--- src/rtl/serializer_pkg.sv ---
// Shared definitions for the parallel-to-serial frame shifter.
package serializer_pkg;

  localparam int unsigned DefDataW     = 8;
  localparam int unsigned DefMsbFirst  = 0;
  localparam int unsigned DefParityEn  = 0;
  localparam int unsigned DefParityOdd = 0;

  typedef enum logic [1:0] {
    StIdle   = 2'd0,
    StShift  = 2'd1,
    StParity = 2'd2
  } state_e;

endpackage

--- src/rtl/serializer_parity.sv ---
// Combinational parity of a parallel word; odd select inverts the even result.
module serializer_parity #(
  parameter int unsigned DATA_W = 8
) (
  input  logic [DATA_W-1:0] i_word,
  input  logic              i_odd,
  output logic              o_parity
);

  assign o_parity = (^i_word) ^ i_odd;

endmodule

--- src/rtl/serializer_pipe.sv ---
// Loads a parallel word and shifts it out one bit per cycle, with optional trailing parity bit.
module serializer_pipe
  import serializer_pkg::*;
#(
  parameter int unsigned DATA_W     = DefDataW,
  parameter int unsigned MSB_FIRST  = DefMsbFirst,
  parameter int unsigned PARITY_EN  = DefParityEn,
  parameter int unsigned PARITY_ODD = DefParityOdd
) (
  input  logic              clock,
  input  logic              reset_n,
  input  logic [DATA_W-1:0] par_input,
  input  logic              store,
  output logic              ready,
  output logic              ser_output,
  output logic              ser_valid,
  output logic              ser_last,
  output logic              empty
);

  localparam int unsigned     FrameLen = DATA_W + PARITY_EN;
  localparam int unsigned     CntW     = $clog2(FrameLen + 1);
  localparam logic [CntW-1:0] CntLoad  = CntW'(FrameLen);
  localparam logic [CntW-1:0] CntOne   = CntW'(1);
  localparam logic [CntW-1:0] CntTwo   = CntW'(2);

  state_e            r_state, w_state_nxt;
  logic [DATA_W-1:0] r_shift, w_shift_nxt;
  logic [CntW-1:0]   r_cnt, w_cnt_nxt;
  logic              r_par, w_par_nxt;
  logic              r_out, w_out_nxt;
  logic              r_valid, w_valid_nxt;
  logic              r_last, w_last_nxt;
  logic              w_parity;
  logic              w_end;
  logic              w_accept;

  serializer_parity #(
    .DATA_W (DATA_W)
  ) u_parity (
    .i_word   (par_input),
    .i_odd    (PARITY_ODD != 0),
    .o_parity (w_parity)
  );

  assign w_end      = r_valid & r_last;
  assign ready      = (r_state == StIdle) | w_end;
  assign w_accept   = store & ready;
  assign empty      = (r_state == StIdle);
  assign ser_output = r_out;
  assign ser_valid  = r_valid;
  assign ser_last   = r_last;

  always_comb begin
    w_state_nxt = r_state;
    w_shift_nxt = r_shift;
    w_cnt_nxt   = r_cnt;
    w_par_nxt   = r_par;
    w_out_nxt   = r_out;
    w_valid_nxt = r_valid;
    w_last_nxt  = r_last;

    if (w_accept) begin
      // First bit goes straight to the output register; the rest wait in r_shift.
      w_state_nxt = StShift;
      w_cnt_nxt   = CntLoad;
      w_par_nxt   = (PARITY_EN != 0) ? w_parity : 1'b0;
      w_valid_nxt = 1'b1;
      w_last_nxt  = 1'b0;
      if (MSB_FIRST != 0) begin
        w_out_nxt   = par_input[DATA_W-1];
        w_shift_nxt = par_input << 1;
      end else begin
        w_out_nxt   = par_input[0];
        w_shift_nxt = par_input >> 1;
      end
    end else if ((r_state == StIdle) || w_end) begin
      w_state_nxt = StIdle;
      w_cnt_nxt   = '0;
      w_shift_nxt = '0;
      w_out_nxt   = 1'b0;
      w_valid_nxt = 1'b0;
      w_last_nxt  = 1'b0;
    end else begin
      // r_cnt counts bits still to show, including the one on the output now.
      w_cnt_nxt  = r_cnt - CntOne;
      w_last_nxt = (r_cnt == CntTwo);
      if ((PARITY_EN != 0) && (r_cnt == CntTwo)) begin
        w_state_nxt = StParity;
        w_out_nxt   = r_par;
      end else if (MSB_FIRST != 0) begin
        w_out_nxt   = r_shift[DATA_W-1];
        w_shift_nxt = r_shift << 1;
      end else begin
        w_out_nxt   = r_shift[0];
        w_shift_nxt = r_shift >> 1;
      end
    end
  end

  always_ff @(posedge clock or negedge reset_n) begin
    if (!reset_n) begin
      r_state <= StIdle;
      r_shift <= '0;
      r_cnt   <= '0;
      r_par   <= 1'b0;
      r_out   <= 1'b0;
      r_valid <= 1'b0;
      r_last  <= 1'b0;
    end else begin
      r_state <= w_state_nxt;
      r_shift <= w_shift_nxt;
      r_cnt   <= w_cnt_nxt;
      r_par   <= w_par_nxt;
      r_out   <= w_out_nxt;
      r_valid <= w_valid_nxt;
      r_last  <= w_last_nxt;
    end
  end

endmodule

--- config.mk ---
export PLATFORM = asap7
export DESIGN_NAME = serializer_pipe
export DESIGN_NICKNAME = d
export VERILOG_FILES = /design/src/rtl/serializer_pkg.sv /design/src/rtl/serializer_parity.sv /design/src/rtl/serializer_pipe.sv
export SDC_FILE = /design/constraint.sdc
export NUM_CORES = 1
export LEC_CHECK = 0
export ABC_AREA = 1
export BUFFER_PORTS_ARGS = -buffer_cell BUFx2_ASAP7_75t_R
export CORE_MARGIN = 1
export CORE_UTILIZATION = 47
export CORNER = TC
export DETAILED_ROUTE_END_ITERATION = 7
export HOLD_SLACK_MARGIN = 6.0
export PLACE_DENSITY_LB_ADDON = 0.3
export SLEW_MARGIN = 40
export SYNTH_ARGS = -nofsm -noshare
export SYNTH_HDL_FRONTEND = slang
export SYNTH_SLANG_ARGS = --single-unit
export TNS_END_PERCENT = 100
--- constraint.sdc ---
# times in ps, capacitances in fF
create_clock -name clock -period 160 [get_ports clock]
set_input_delay 32 -clock clock [delete_from_list [all_inputs] [get_ports clock]]
set_output_delay 32 -clock clock [all_outputs]
set_load 10 [all_outputs]
==> results of run 1 <==
cells in the mapped netlist (all sizes together):
master / instances
TIEHI: 1
BUF: 1
AND2: 3
INV: 16
DFFASRHQN: 14
OA21: 1
NOR2: 5
AND3: 2
AOI21: 2
NAND3: 1
AO22: 7
XOR2: 1
logic make-up (layout without fill, tap and decap cells):
kind of cell	after synthesis	count (layout)	synth area share, %
and+or+nand+nor	11	11	13.43
other	1	14	0.4854
buffers and inverters	17	55	10.36
xor gates and xnor gates	1	1	1.780
AOI/OAI and AO/OA	10	10	15.05
DFF	14	14	58.90
worst max-delay path, stage by stage (launching register included):
cell,delay [ps]
DFFASRHQNx1,74
INVx4,15
NOR2x2,13
INVx3,10
BUFx6f,22
sequential cells by signal, indices dropped and copies added, names as in the netlist:
register / count
r_state: 1
r_shift: 7
ser_last: 1
r_cnt: 4
ser_output: 1
worst paths after layout:
kind,startpoint,to
max,ser_last$_DFF_PN0_,ready
min,store,r_state[0]$_DFFE_PN0P_
max reg2reg,r_state[0]$_DFFE_PN0P_,r_cnt[3]$_DFF_PN0_
min reg2reg,r_shift[6]$_DFF_PN0_,r_shift[5]$_DFF_PN0_
max in group asynchronous,reset_n,r_cnt[2]$_DFF_PN0_
min in group asynchronous,reset_n,r_shift[1]$_DFF_PN0_
layout make-up:
cell class                      count  area [um^2]  area share, %
Timing Repair Buffer               36        3.353          24.11
Clock buffer                        3       0.2187          1.572
Multi-Input combinational cell     22        2.726          19.60
Tie cell                           14       0.6124          4.403
Sequential cell                    14        5.307          38.16
Tap cell                           30       0.8748          6.289
Inverter                           16       0.8165          5.870
per-layer routing:
layer,up-vias,routed length (um)
M1,252,-
M6,0,0
M4,12,12
M3,35,76
M7,-,0
M2,344,63
M5,0,8
power breakdown:
| part | internal [uW] | switching (uW) |
|---|---|---|
| registers | 141 | 25.5 |
| logic | 149 | 137 |
| clock network | 19.5 | 31.0 |
| total | 309 | 194 |
repair_timing:
item                                    CTS  global route
hold endpoints to repair                 15            15
setup buffers                             2             1
gates cloned                              1             0
pin swaps                                 2             0
resized for setup                        17             3
hold buffers                              2             8
endpoints found under the setup margin   17            17
per-stage QoR:
stage               util [%]  total power [uW]  std cells  setup WS [ps]  setup TNS (ps)
floorplan                  -             348.1         67         -62.08          -913.4
global placement       68.83             402.2        118         -17.30          -184.3
detailed placement     68.83             405.4        118         -21.71          -216.6
CTS                    75.25             491.9        126         -47.99          -467.3
global route           79.50             519.9        135         -54.31          -555.4
finish                 79.50             503.2        135         -48.31          -476.5
placed cells by master (no fill, tap or decap), types with 3 or more instances in the layout:
master and instances:
AND2x2 3, AO22x2 7, BUFx2 23, BUFx3 9, BUFx6f 5, DFFASRHQNx1 14, INVx1 13, NOR2x2 3
TIEHIx1 14
==> flow_metrics.tcl, run 1 <==
set metrics [dict create \
    gp_congestion 0.4937 \
    hp-class "in -> reg" \
    cts_sinks 14 \
    required_ps 128 \
    firstDrtPassIters 2 \
    placed_cell_area_um2 12.04 \
    grt.overflow.total 0 \
    syn_area_um2 9.010 \
    root_buffer "BUFx2" \
    yosys_warnings 1 \
    boundaryPins 16 \
    clock_skew_ps 2.010 \
    ir_drop_mv 12.39 \
    rsz0062_at_grt "yes" \
    avgSynthCellArea_um2 0.1669 \
    nFillCells 77 \
    ys_ff_latch 14 \
    grt_use_total_pct 5.141 \
    powerDensity_nw_per_um2 36170 \
    cts_inserted_buffers 3 \
    post-route-period-util_pct 130.2 \
    synth_top_cell_by_area "DFFASRHQNx1" \
    busiest_layer "M2" \
    synthCells 54 \
    use_m3_pct 9.077 \
    outcome "finished, violations left" \
    first_global_vias 599 \
    nNetsFinal 118 \
    vias_per_cell 4.763 \
    fmax_mhz 4801 \
    worst_pin_slew_ps 61.93 \
    worst_slack_ps -48.31 \
    hpwl_um 111.1 \
    slew_viol_final 0 \
    ctsLongestPathBuffers 2 \
    cts_tree "done" \
    yosys.cell_types.count 14 \
    drt-total-wl_um 161 \
    finalHoldWorstSlack_ps 10.21 \
    row_count 15 \
    cp-start-kind "flip-flop" \
    whs_path_depth 3 \
    initial_core_util_pct 51.50 \
    setup_violations 17 \
    clk_pin_slew_ps 23 \
    p_leak_uw 0.01136 \
    die_w_um 6.378 \
    yosys-top-cells-area "DFFASRHQNx1, AO22x2, INVx1" \
    core-area_um2 17.50 \
    rrSetupSlack_ps -31 \
    path_max_fanout 2 \
    crit_path_end_kind "primary output" \
    insertion_delay_ps 41 \
    wl_per_cell_um 1.193 \
    dieArea_um2 40.68 \
    hold_viol 0 \
    io_buffers 15 \
    fp.dieH_um 6.378 \
    critical_path_class "reg -> out" \
    ant_nets 0 \
    period_needed_ps 208.3 \
    diodes 0 \
    violations "setup timing" \
    drc 0 \
    cts-htree-levels 1 \
    grt.m2_usage_pct 10.45 \
    syn2layout_area_growth_pct 54.38 \
    drtIter0Drc 4 \
    yosysSeqAreaShare_pct 58.90 \
    grt_max_degree 15 \
    slew_headroom_pct 80.65 \
    m4_usage_pct 2.551 \
    drive_gt1_share_pct 54.29 \
    maxCapViolCount 0 \
    final_area_um2 13.91 \
    cp.arrival_ps 176 \
    r2r_cells 6 \
    grt_pass1_wl_um 256 \
    vias 643 \
    synth_top_cell_area_share_pct 58.90 \
]
Note: power is estimated with default switching activity, not from simulation.
==> inputs of run 2 (changes only) <==
--- a/config.mk
+++ b/config.mk
@@ -13,8 +13,9 @@
 export DETAILED_ROUTE_END_ITERATION = 7
 export HOLD_SLACK_MARGIN = 6.0
 export PLACE_DENSITY_LB_ADDON = 0.3
+export SETUP_SLACK_MARGIN = 2.0
 export SLEW_MARGIN = 40
 export SYNTH_ARGS = -nofsm -noshare
 export SYNTH_HDL_FRONTEND = slang
 export SYNTH_SLANG_ARGS = --single-unit
-export TNS_END_PERCENT = 100
+export TNS_END_PERCENT = 20
==> run 2 against run 1 <==
The flow still finishes with violations (setup timing). Hold slack improved by 0.57 ps. Routed wire length rose by 17%. Highest routed layer unchanged. Final cell count rose by 1.5%. First-iteration DRC count rose to 5.8 times the previous value.
==> flow_metrics.tcl, run 2 (synthesis gave the netlist of run 1 again) <==
set metrics [dict create \
    vias_per_cell 4.927 \
    worst_slack_ps -49.04 \
    path_max_fanout 2 \
    rsz0062_at_grt "yes" \
    setup_violations 18 \
    maxCapViolCount 0 \
    slew_viol_final 0 \
    wl_per_cell_um 1.380 \
    powerDensity_nw_per_um2 36580 \
    cts-htree-levels 1 \
    hold_viol 0 \
    hpwl_um 126.7 \
    hp-class "in -> reg" \
    power_uw 513.0 \
    final_core_util_pct 80.17 \
    io_buffers 15 \
    drt-total-wl_um 189 \
    period_needed_ps 209.0 \
    first_global_vias 630 \
    insertion_delay_ps 42 \
    fin_cells 137 \
    boundaryPins 16 \
    largest_reg_flops 7 \
    firstDrtPassIters 2 \
    diodes 0 \
    nNetsFinal 120 \
    core-area_um2 17.50 \
    drc 0 \
    p_leak_uw 0.01133 \
    grt_use_total_pct 5.871 \
    place_ws_ps -21.59 \
    fmax_mhz 4784 \
    fp.dieH_um 6.378 \
    final_cell_mix "BUFx2, DFFASRHQNx1, TIEHIx1, INVx1, BUFx3" \
    drive_gt1_share_pct 55.14 \
    dp_cells 120 \
    die_w_um 6.378 \
    cts_inserted_buffers 3 \
    critical_path_class "reg -> out" \
    finalHoldWorstSlack_ps 10.78 \
    cts_tree "done" \
    required_ps 128 \
    crit_path_end_kind "primary output" \
    grt_pass1_wl_um 282 \
    worst_pin_slew_ps 51.43 \
    ir_drop_mv 11.42 \
    slew_headroom_pct 83.93 \
    clk_pin_slew_ps 24 \
    clock_skew_ps 2.573 \
    layout_top_registers "r_shift (7), r_cnt (4)" \
    post-route-period-util_pct 130.6 \
    nFillCells 75 \
    violations "setup timing" \
    outcome "finished, violations left" \
    initial_core_util_pct 51.50 \
    ctsLongestPathBuffers 2 \
    gp_congestion 0.4886 \
    cp.arrival_ps 177 \
    root_buffer "BUFx2" \
    drtIter0Drc 23 \
    dieArea_um2 40.68 \
    cts_sinks 14 \
    final_common_cell "BUFx2" \
    ant_nets 0 \
    grt_max_degree 9 \
    regMostFlops "r_shift" \
    row_count 15 \
    syn2layout_area_growth_pct 55.67 \
    vias 675 \
    cp-start-kind "flip-flop" \
    grt.overflow.total 0 \
]
run 2: timing repair:
action / in CTS / in global routing
endpoints found under the setup margin: 18 / 18
hold endpoints to repair: 14 / 8
pin swaps: 1 / 1
hold buffers: 3 / 8
resized for setup: 14 / 2
setup buffers: 3 / 0
run 2: per-layer routing:
metal | routed length (um) | global-route usage, %
M2 | 60 | 11.09
M3 | 105 | 11.87
M4 | 15 | 2.857
M5 | 8 | 3.128
M6 | 0 | 0
M7 | 0 | 0
run 2: final timing paths:
| kind | slack [ps] | cells past startpoint | startpoint | end |
|---|---|---|---|---|
| max | -49 | 4 | ser_last$_DFF_PN0_ | ready |
| min | 11 | 3 | store | r_state[0]$_DFFE_PN0P_ |
| max reg2reg | -30 | 5 | r_state[0]$_DFFE_PN0P_ | r_shift[4]$_DFF_PN0_ |
| min reg2reg | 65 | 2 | r_shift[4]$_DFF_PN0_ | r_shift[3]$_DFF_PN0_ |
| max in group asynchronous | 93 | 4 | reset_n | r_shift[0]$_DFF_PN0_ |
| min in group asynchronous | 14 | 3 | reset_n | r_cnt[2]$_DFF_PN0_ |
run 2: critical path, cell delays in order, from the launching register on:
cell and delay (ps):
DFFASRHQNx1 74, INVx4 14, NOR2x2 14, INVx3 10, BUFx6f 22
run 2: cell type report:
type	count	area, um^2	share of cell area [%]
inverter	16	0.8165	5.821
timing repair buffer	38	3.470	24.74
sequential	14	5.307	37.84
tap	30	0.8748	6.237
tie	14	0.6124	4.366
multi-input combinational	22	2.726	19.44
clock buffer	3	0.2187	1.559
run 2: power breakdown:
group,switching [uW],internal [uW],total (uW)
Combinational,141,153,295
Sequential,25.6,141,167
Clock,31.9,19.5,51.4
Total,199,314,513
run 2: metrics by stage:
| step | cell area, um^2 | setup TNS (ps) |
|---|---|---|
| after CTS | 13.36 | -471.5 |
| after detailed placement | 12.22 | -151.6 |
| after global placement | 12.22 | -122.0 |
| after floorplan | 9.608 | -934.8 |
| final | 14.03 | -494.4 |
| after global routing | 14.03 | -581.2 |
